$ cat src/rtl/alu_accum_stage.sv
// Accumulator/execute stage fed by the 2:1 operand mux. Applies one of eight
// ops against the internal accumulator and registers result plus flags.
// Shifts run one bit per clock under a two-state FSM; the accumulator is
// exported so it can be fed back into the mux.
module alu_accum_stage #(
  parameter int WIDTH = 8
) (
  input  logic             clk,
  input  logic             reset,
  input  logic             in_valid,
  output logic             in_ready,
  input  logic [2:0]       op,
  input  logic [WIDTH-1:0] operand,
  output logic [WIDTH-1:0] acc,
  output logic             done,
  output logic             carry,
  output logic             ovf,
  output logic             zero
);
  localparam int SW = $clog2(WIDTH);

  localparam logic [2:0] OP_LOAD = 3'b000;
  localparam logic [2:0] OP_ADD  = 3'b001;
  localparam logic [2:0] OP_SUB  = 3'b010;
  localparam logic [2:0] OP_AND  = 3'b011;
  localparam logic [2:0] OP_OR   = 3'b100;
  localparam logic [2:0] OP_XOR  = 3'b101;
  localparam logic [2:0] OP_SHL  = 3'b110;

  typedef enum logic {IDLE, SHIFT} state_t;

  state_t           state_q;
  logic [WIDTH-1:0] acc_q;
  logic [SW-1:0]    cnt_q;
  logic             dir_q;   // 1 = shifting left
  logic             carry_q, ovf_q, zero_q, done_q;

  logic [SW-1:0]    k;
  logic             is_shift;
  logic [WIDTH:0]   sum_d;
  logic [WIDTH-1:0] diff_d;
  logic [WIDTH-1:0] alu_acc_d;
  logic             alu_c_d, alu_v_d;
  logic             shl_d;
  logic [WIDTH-1:0] step_acc_d;
  logic             step_c_d;

  assign k        = operand[SW-1:0];
  assign is_shift = (op[2:1] == 2'b11);

  // Single-cycle ALU result and one-bit shift step, both off the current acc
  always_comb begin
    sum_d     = {1'b0, acc_q} + {1'b0, operand};
    diff_d    = acc_q - operand;
    alu_acc_d = operand;
    alu_c_d   = 1'b0;
    alu_v_d   = 1'b0;
    case (op)
      OP_LOAD: alu_acc_d = operand;
      OP_ADD: begin
        alu_acc_d = sum_d[WIDTH-1:0];
        alu_c_d   = sum_d[WIDTH];
        alu_v_d   = (acc_q[WIDTH-1] == operand[WIDTH-1]) &&
                    (sum_d[WIDTH-1] != acc_q[WIDTH-1]);
      end
      OP_SUB: begin
        alu_acc_d = diff_d;
        alu_c_d   = (acc_q < operand);
        alu_v_d   = (acc_q[WIDTH-1] != operand[WIDTH-1]) &&
                    (diff_d[WIDTH-1] != acc_q[WIDTH-1]);
      end
      OP_AND:  alu_acc_d = acc_q & operand;
      OP_OR:   alu_acc_d = acc_q | operand;
      OP_XOR:  alu_acc_d = acc_q ^ operand;
      default: alu_acc_d = acc_q;
    endcase

    // Direction comes from the op on the accept edge, then from the latched copy
    shl_d      = (state_q == IDLE) ? (op == OP_SHL) : dir_q;
    step_acc_d = shl_d ? {acc_q[WIDTH-2:0], 1'b0} : {1'b0, acc_q[WIDTH-1:1]};
    step_c_d   = shl_d ? acc_q[WIDTH-1] : acc_q[0];
  end

  // FSM, accumulator, flags and done pulse; reset aborts any shift in flight
  always_ff @(posedge clk) begin
    if (reset) begin
      state_q <= IDLE;
      acc_q   <= '0;
      cnt_q   <= '0;
      dir_q   <= 1'b0;
      carry_q <= 1'b0;
      ovf_q   <= 1'b0;
      zero_q  <= 1'b1;
      done_q  <= 1'b0;
    end else begin
      done_q <= 1'b0;
      case (state_q)
        IDLE: begin
          if (in_valid) begin
            if (is_shift) begin
              ovf_q <= 1'b0;
              dir_q <= (op == OP_SHL);
              if (k == '0) begin
                carry_q <= 1'b0;
                done_q  <= 1'b1;
              end else begin
                acc_q   <= step_acc_d;
                carry_q <= step_c_d;
                zero_q  <= (step_acc_d == '0);
                if (k == SW'(1)) begin
                  done_q <= 1'b1;
                end else begin
                  cnt_q   <= k - 1'b1;
                  state_q <= SHIFT;
                end
              end
            end else begin
              acc_q   <= alu_acc_d;
              carry_q <= alu_c_d;
              ovf_q   <= alu_v_d;
              zero_q  <= (alu_acc_d == '0);
              done_q  <= 1'b1;
            end
          end
        end
        SHIFT: begin
          acc_q   <= step_acc_d;
          carry_q <= step_c_d;
          zero_q  <= (step_acc_d == '0);
          cnt_q   <= cnt_q - 1'b1;
          if (cnt_q == SW'(1)) begin
            state_q <= IDLE;
            done_q  <= 1'b1;
          end
        end
        default: state_q <= IDLE;
      endcase
    end
  end

  assign in_ready = (state_q == IDLE);
  assign acc      = acc_q;
  assign carry    = carry_q;
  assign ovf      = ovf_q;
  assign zero     = zero_q;
  assign done     = done_q;
endmodule

$ cat config.mk
export PLATFORM = asap7
export DESIGN_NAME = alu_accum_stage
export DESIGN_NICKNAME = d
export VERILOG_FILES = /design/src/rtl/alu_accum_stage.sv
export SDC_FILE = /design/constraint.sdc
export NUM_CORES = 1
export LEC_CHECK = 0
export BUFFER_PORTS_ARGS = -buffer_cell BUFx3_ASAP7_75t_R
export CAP_MARGIN = 15
export CORE_ASPECT_RATIO = 1.25
export CORE_MARGIN = 1
export CORE_UTILIZATION = 42
export CORNER = BC
export CTS_CLUSTER_DIAMETER = 50
export DETAILED_ROUTE_END_ITERATION = 8
export PLACE_DENSITY = 0.73
export SKIP_LAST_GASP = 1
export SLEW_MARGIN = 15
export SYNTH_ARGS = -nofsm -noshare
export SYNTH_HDL_FRONTEND = slang
export SYNTH_SLANG_ARGS = --single-unit
$ cat constraint.sdc
# times in ps, capacitances in fF
create_clock -name clk -period 500 [get_ports clk]
set_clock_uncertainty 5 [all_clocks]
set_input_delay 75 -clock clk [delete_from_list [all_inputs] [get_ports clk]]
set_output_delay 75 -clock clk [all_outputs]
set_load 10 [all_outputs]
==> impl_metrics.tcl, run 1 <==
set metrics [dict create \
    die_width_um 10.3 \
    cp-end-kind "register" \
    postSynthCellCount 329 \
    fin_util_pct 45.7 \
    drt_wl_total_um 794 \
    cts_buffer_depth 2 \
    ys_ff_latch 17 \
    ir_drop_uv 984 \
    r2r_slack_ps 170 \
    syn_area_per_cell_um2 0.111 \
    critPathRequiredTime_ps 521 \
    antenna_cells 0 \
    drt_iter0_markers 87 \
    worst_hold_path_type "register to register" \
    routabilityCongestion 0.531 \
    cp_cell_sequence "INVx1, FAx1, INVx1, FAx1, NOR2x1, AO32x1, AOI21x1, AO21x1, AO22x1, AND5x1, AO31x2" \
    grt_max_degree 26 \
    fp.dieH_um 12.4 \
    first_global_vias 2778 \
    path_buf_inv 2 \
    gr-max-usage-layer "M3" \
    via_per_inst 7.27 \
    synth_comb_area_leader "compound AO/OA/AOI/OAI gates" \
    use_m3_pct 17.9 \
    cts.clk_slew.worst_paths_ps 22 \
    min_from "ovf" \
    grt_usage_pct 7.65 \
    clk_latency_ps 33 \
    firstDrtPassIters 4 \
    grt_util_m4_pct 0.962 \
    final_area_um2 38.7 \
    wl_m4_um 57 \
    hpwl_um 611 \
    max_freq_mhz 3030 \
    max_slew_margin_pct 58.6 \
    synthAdderAreaFrac_pct 4.21 \
    cts_buffers 3 \
    drive_above_1_share_pct 36.1 \
    finalSetupViolCount 0 \
    worstSetupPathType "register to register" \
    tns_ps 0 \
    hold_end "ovf" \
    finalMaxSlewViolations 0 \
    slowest_stage "DFFHQNx1" \
    synth_top_area_share_pct 13.6 \
    ctsResizeCount 0 \
    power.density_nw_per_um2 5800 \
    arrival_ps 351 \
    synth-xor-area-share_pct 4.41 \
    wl_m2_um 269 \
    status "completed" \
    drc 0 \
    synth_top_cell_by_area "DFFHQNx1" \
    netlist_area_um2 36.4 \
    leakage_uw 0.0242 \
    grt_remaining_overflow 0 \
    min_path_cells 2 \
    startpoint_type "register" \
    num_io_pins 27 \
    cp_top_family "compound AO/OA/AOI/OAI gates" \
    synth-simple-area-share_pct 27.3 \
    die_area_um2 128 \
    cts-root-buf "BUFx2" \
    yosysWarnings 1 \
    fin_crit_sh_pct 65.9 \
    vias 2953 \
    fin_nets 348 \
    r2r_end "zero" \
    synth.area.top_cells "DFFHQNx1, AO21x1, AND3x1" \
    cts_tree "done" \
    row_count 38 \
    ant_nets 0 \
    numClockSinks 17 \
    tightest_slew_ps 132 \
    dpl_cell_area_um2 38.4 \
    area_growth_pct 6.41 \
    period_minus_slack_ps 330 \
    crit_fanout 10 \
    start_util_pct 42.9 \
    wire_per_inst_um 1.96 \
    io_buffers 26 \
    route.m3.wl_um 441 \
    r2r_start "acc[1]" \
    yosysSeqAreaShare_pct 13.6 \
    final_common_cell "INVx1" \
    syn_nets 346 \
    holdBufCountCts 0 \
    rsz0062_at_grt "false" \
    r2r_cells 11 \
    crit_path_max_incr_delay_ps 64 \
    total_power_uw 225 \
    grt_pass1_wl_um 1290 \
    synth-compound-area-share_pct 39.2 \
    postCtsSetupRepairBufs 0 \
    hold_violations 0 \
    core_um2 84.8 \
    globalRoutem2Util_pct 15.5 \
    htree_levels 1 \
    cap_violations 0 \
    synth_cell_types 40 \
    final_cell_mix "INVx1, AO21x1, BUFx3" \
]
-- registers in the layout, indices dropped and copies added, names as in the netlist --
signal   cells
ovf          1
carry        1
cnt_q        3
state_q      1
acc          8
zero         1
done         1
dir_q        1
-- cell usage after synthesis (all sizes together) --
cell type,instances
INV,37
AO21,30
BUF,29
AND3,23
NAND2,23
AND2,22
DFFHQN,17
OA211,16
OA21,15
AO221,13
AOI21,10
OR2,10
OR3,10
AOI211,8
MAJ,7
OAI21,7
NOR2,6
XOR2,6
AND4,5
AO32,5
OR4,4
XNOR2,4
AND5,3
FA,3
AO211,2
AO222,2
AO22,2
NAND3,2
OA31,2
AO31,1
AOI221,1
AOI22,1
OA22,1
OAI22,1
OR5,1
-- cell families (layout without fill, tap and decap cells) --
| kind of cell | after synthesis | in the layout |
|---|---|---|
| AO/OA/AOI/OAI | 117 | 117 |
| XOR/XNOR | 10 | 10 |
| buffers and inverters | 66 | 67 |
| AND/OR/NAND/NOR | 109 | 109 |
| flip-flops | 17 | 17 |
| adder cells (fa/ha/maj) | 10 | 10 |
-- per-layer routing --
layer	part of all wire, %	vias up
M6	0	0
M3	56	157
M2	34	1594
M1	-	1183
M4	7.2	19
M5	3.1	0
M7	0	-
-- worst register-to-register path, delay by kind of cell (launching register included) --
kind                       cells  stage delay (ps)
AOI/OAI and AO/OA              5               85
adders and majority gates      2               81
buffers and inverters          2               51
DFF                            1               64
and+or+nand+nor                2               38
-- how the worst max path moves through the flow --
stage / start / end / slack [ps] / cells past startpoint
after floorplan: acc[1] / acc[7] / 161 / 11
after global placement: operand[0] / acc[7] / 159 / 11
after detailed placement: operand[0] / acc[7] / 154 / 11
after CTS: acc[1] / ovf / 172 / 10
after global routing: acc[1] / ovf / 160 / 10
final: acc[1] / zero / 170 / 11
-- through the flow --
stage	instances	worst slack, ps	hold slack (ps)
after floorplan	329	161	39.4
after global placement	402	159	40.6
after detailed placement	402	154	41.2
after CTS	406	172	41.5
after global routing	406	160	43.7
final	406	170	41.5
-- power by group --
| part | switching (uW) | internal [uW] |
|---|---|---|
| logic | 69.1 | 60.6 |
| registers | 10.7 | 57.1 |
| clock network | 16.4 | 10.7 |
| total | 96.2 | 128 |
-- layout make-up --
cell class | count | area (um^2)
Fill cell | 468 | 46.1
Clock buffer | 4 | 0.292
Inverter | 37 | 1.62
Timing Repair Buffer | 26 | 2.27
Tap cell | 76 | 2.22
Sequential cell | 17 | 4.96
Multi-Input combinational cell | 246 | 27.4
Power figures use the tool's default switching activity.
==> run 2, diff against run 1 <==
- PLACE_DENSITY: 0.73 -> 0.75
- clock period: 500 -> 280 ps (I/O delays scaled with it)
==> run 2 against run 1 <==
  * The flow now finishes with violations (negative setup slack)
  * Die area did not move
  * First-iteration DRC count fell by 33%
  * Routed wire length rose by 3.0%
  * Final cell count rose by 5.7%
  * Non-clock buffer count rose by 23
  * Cell area rose by 6.2%
  * Highest routed layer unchanged
  * Maximum frequency rose by 16%
==> impl_metrics.tcl, run 2 (synthesis gave the netlist of run 1 again) <==
set metrics [dict create \
    num_io_pins 27 \
    wire_per_inst_um 1.91 \
    drt_iter0_markers 58 \
    cts.clk_slew.worst_paths_ps 24 \
    fp.dieH_um 12.4 \
    crit_fanout 4 \
    r2r_slack_ps -3 \
    hpwl_um 643 \
    critPathRequiredTime_ps 301 \
    row_count 38 \
    dpl_cell_area_um2 40.5 \
    worst_hold_path_type "primary input to register" \
    power.density_nw_per_um2 10200 \
    status "complete, but fails checks" \
    crit_path_max_incr_delay_ps 50 \
    fin_util_pct 48.5 \
    finalMaxSlewViolations 0 \
    critPathLaunch "acc[0]" \
    area_growth_pct 13.0 \
    core_um2 84.8 \
    startpoint_type "register" \
    fin_nets 371 \
    grt_usage_pct 7.70 \
    r2r_start "acc[0]" \
    min_path_cells 2 \
    grt_remaining_overflow 0 \
    io_buffers 26 \
    dp_cells 423 \
    cts-root-buf "BUFx2" \
    fin_ws_ps -3.37 \
    dp_slack_ps -9.43 \
    firstDrtPassIters 4 \
    tightest_slew_ps 79.5 \
    vias 3146 \
    fin_crit_sh_pct 101 \
    max_slew_margin_pct 75.2 \
    cts_tree "done" \
    holdBufCountCts 0 \
    ant_nets 0 \
    final_cells 429 \
    die_width_um 10.3 \
    htree_levels 1 \
    cp_cell_sequence "INVx4, AND2x4, FAx1, INVx1, FAx1, BUFx6f, AO221x1, AO32x1, BUFx3, AOI21x1, AO21x1, AO221x1, AND3x1" \
    drive_above_1_share_pct 41.4 \
    start_util_pct 42.9 \
    cts_buffer_depth 2 \
    arrival_ps 305 \
    violations "negative setup slack" \
    final_cell_mix "BUFx3, INVx1, AO21x1" \
    ir_drop_uv 2520 \
    cts_buffers 3 \
    period_minus_slack_ps 283 \
    leakage_uw 0.0268 \
    numClockSinks 17 \
    cp-end-kind "register" \
    clk_latency_ps 33 \
    slowest_stage "DFFHQNx2" \
    grt_max_degree 17 \
    antenna_cells 0 \
    finalSetupViolCount 2 \
    max_freq_mhz 3530 \
    r2r_cells 13 \
    rsz0062_at_grt "true" \
    cap_violations 0 \
    min_from "reset" \
    worstSetupPathType "register to register" \
    final_area_um2 41.1 \
    via_per_inst 7.33 \
    largest_register_ff_count 8 \
    grt_pass1_wl_um 1310 \
    routabilityCongestion 0.541 \
    final_common_cell "BUFx3" \
    drt_wl_total_um 818 \
    drc 0 \
    first_global_vias 2811 \
    die_area_um2 128 \
    hold_violations 0 \
]
==> run 2: path summary, 6_finish.rpt <==
path         endpoint
min reg2reg       ovf
max               ovf
max reg2reg       ovf
min            acc[4]
==> run 2: through the flow <==
stage	setup TNS (ps)	hold WS, ps	total power (uW)
after floorplan	-102	39.4	334
after global placement	-17.5	40.7	368
after detailed placement	-22.1	40.9	370
after CTS	-1.83	18.1	417
after global routing	-29.5	17.7	431
final	-5.45	18.1	419
==> run 2: power breakdown <==
part / internal, uW / switching [uW]
clock: 19.1 / 30.1
combinational: 121 / 137
sequential: 102 / 10.6
total: 242 / 177
==> run 2: area by class of cell <==
cell class | instances | area [um^2]
inverter | 37 | 1.71
fill | 449 | 43.7
tap | 76 | 2.22
multi-input combinational | 246 | 27.6
timing repair buffer | 49 | 4.34
clock buffer | 4 | 0.292
sequential | 17 | 4.97
==> run 2: routing by layer <==
| layer | vias up | wire length [um] | GRT usage, % |
|---|---|---|---|
| M7 | - | 0 | 0 |
| M1 | 1229 | - | - |
| M3 | 204 | 444 | 17.9 |
| M5 | 0 | 22 | 1.76 |
| M2 | 1689 | 283 | 16.2 |
| M4 | 24 | 68 | 0.900 |
| M6 | 0 | 0 | 0 |
==> run 2: worst max-delay path: cells and delay by family, from the launching register on <==
family                   cells  cell delay [ps]
AO/OA/AOI/OAI                5               96
adder cells (fa/ha/maj)      2               32
flip-flops                   1               50
AND/OR/NAND/NOR              2               33
buffers and inverters        4               59
==> run 2: repair_timing <==
action                                  in CTS  in global routing
pin swaps                                    5                  2
setup buffers                                2                  0
endpoints found under the setup margin       3                  4
resized for setup                            0                  1
==> run 3, diff against run 2 <==
- BUFFER_PORTS_ARGS: -buffer_cell BUFx3_ASAP7_75t_R -> -buffer_cell BUFx2_ASAP7_75t_R
==> run 3 against run 2 <==
  * The flow still finishes with violations (negative setup slack)
  * Non-clock buffer count increased by 4
  * Register-to-register slack got worse by 2 ps
  * Maximum frequency decreased by 0.82%
  * Sequential cell count unchanged
  * Sequential share of layout area about the same
  * Total power decreased by 0.10%
  * First-iteration DRC count increased by 64%
  * Critical path type unchanged
  * Critical endpoint unchanged
  * Largest cell class unchanged
==> impl_metrics.tcl, run 3 (synthesis gave the netlist of run 1 again) <==
set metrics [dict create \
    r2r_end "ovf" \
    cap_violations 0 \
    area_growth_pct 13.1 \
    hold_end "acc[1]" \
    crit_fanout 4 \
    worst_hold_path_type "primary input to register" \
    core_um2 84.8 \
    hpwl_um 636 \
    power.density_nw_per_um2 10200 \
    finalSetupViolCount 2 \
    cts_buffer_depth 2 \
    grt_max_degree 20 \
    top_layer "M5" \
    start_util_pct 42.9 \
    cp-end-kind "register" \
    regArea_um2 4.97 \
    critPathRequiredTime_ps 301 \
    hold_violations 0 \
    tightest_slew_ps 68.9 \
    dp_cells 424 \
    vias 3112 \
    final_cells 433 \
    multi_input_area_um2 27.6 \
    final_common_cell "INVx1" \
    arrival_ps 307 \
    fillCellCount 447 \
    ir_drop_uv 2210 \
    firstDrtPassIters 4 \
    total_power_uw 419 \
    io_buffers 26 \
    min_from "reset" \
    drt_iter0_markers 95 \
    p_seq_share_pct 27.1 \
    row_count 38 \
    max_freq_mhz 3500 \
    startpoint_type "register" \
    finalMaxSlewViolations 0 \
    r2r_slack_ps -6 \
    r2r_cells 13 \
    drt_wl_total_um 827 \
    dpl_cell_area_um2 40.2 \
    intPower_uw 241 \
    comb_power_share_pct 61.3 \
    cts.clk_slew.worst_paths_ps 21 \
    route.m3.wl_um 449 \
    min_path_cells 2 \
    first_global_vias 2850 \
    grt_pass1_wl_um 1350 \
    clk_latency_ps 33 \
    holdBufCountCts 0 \
    final_area_um2 41.2 \
    fin_ws_ps -5.72 \
    wl_m4_um 63 \
    dp_slack_ps -17.5 \
    htree_levels 1 \
    wire_per_inst_um 1.91 \
    worstSetupPathType "register to register" \
    die_area_um2 128 \
    largest_register_ff_count 8 \
    numClockSinks 17 \
    whs_ps 23.8 \
    die_width_um 10.3 \
    ant_nets 0 \
    cts_buffers 3 \
    fin_crit_sh_pct 102 \
    max_slew_margin_pct 78.5 \
    leakage_uw 0.0265 \
    final_cell_mix "INVx1, AO21x1, BUFx2" \
    clockPowerShare_pct 11.6 \
    status "complete, but fails checks" \
    grt_remaining_overflow 0 \
    drc 0 \
    routabilityCongestion 0.537 \
    drive_above_1_share_pct 42.3 \
    violations "negative setup slack" \
    cts-root-buf "BUFx2" \
    via_per_inst 7.19 \
    r2r_start "acc[0]" \
    num_io_pins 27 \
    p_sw_uw 178 \
    period_minus_slack_ps 286 \
    netSwitchingFraction_pct 42.4 \
    grt_usage_pct 7.86 \
    rsz0062_at_grt "true" \
    fin_nets 375 \
    antenna_cells 0 \
    wl_m2_um 297 \
    cts_tree "done" \
    fp.dieH_um 12.4 \
]
## run 3: layout make-up
type | count | share of cell area (%)
inverter | 37 | 4.18
timing repair buffer | 53 | 10.6
sequential | 17 | 12.1
tap | 76 | 5.38
multi-input combinational | 246 | 67.0
clock buffer | 4 | 0.708
## run 3: worst max-delay path by stage
stage	startpoint	end	slack, ps	cells past startpoint
after floorplan	acc[0]	acc[7]	-27	11
after global placement	operand[0]	ovf	-14	13
after detailed placement	operand[0]	ovf	-17	13
after CTS	acc[0]	ovf	-5	13
after global routing	acc[0]	ovf	-15	13
final	acc[0]	ovf	-6	13
## run 3: metrics by stage
| step | TNS [ps] | utilization [%] |
|---|---|---|
| detailed placement | -44.0 | 47.4 |
| global placement | -31.7 | 47.4 |
| floorplan | -102 | - |
| finish | -9.61 | 48.6 |
| CTS | -8.46 | 48.3 |
| global route | -45.5 | 48.6 |
## run 3: what timing repair did
action / 4_1_cts / 5_1_grt
endpoints found under the setup margin: 3 / 5
pin swaps: 6 / 13
cloned: 0 / 0
setup buffers: 3 / 2
endpoints found under the hold margin: 0 / 0
gates resized for setup: 1 / 1
## run 3: power by group through the flow
stage / clock network, uW / registers, uW / logic (uW)
after global placement: 0 / 117 / 247
after CTS: 48.5 / 113 / 254
after floorplan: 0 / 113 / 221
final: 48.5 / 113 / 257
after detailed placement: 0 / 117 / 250
after global routing: 50.7 / 114 / 266
## run 3: per-layer routing
layer / up-vias / track usage, %
M2: 1676 / 16.8
M3: 184 / 18.2
M7: - / 0
M5: 0 / 1.53
M6: 0 / 0
M1: 1237 / -
M4: 15 / 1.02
## run 3: critical path: stages (launching register included)
cell and delay (ps):
DFFHQNx2 50, INVx4 8, AND2x4 15, FAx1 12, INVx1 15, FAx1 21
BUFx6f 19, AO221x1 23, AO32x1 31, BUFx3 18, AOI21x1 7, AO21x1 14
AO221x1 20, AND3x1 18
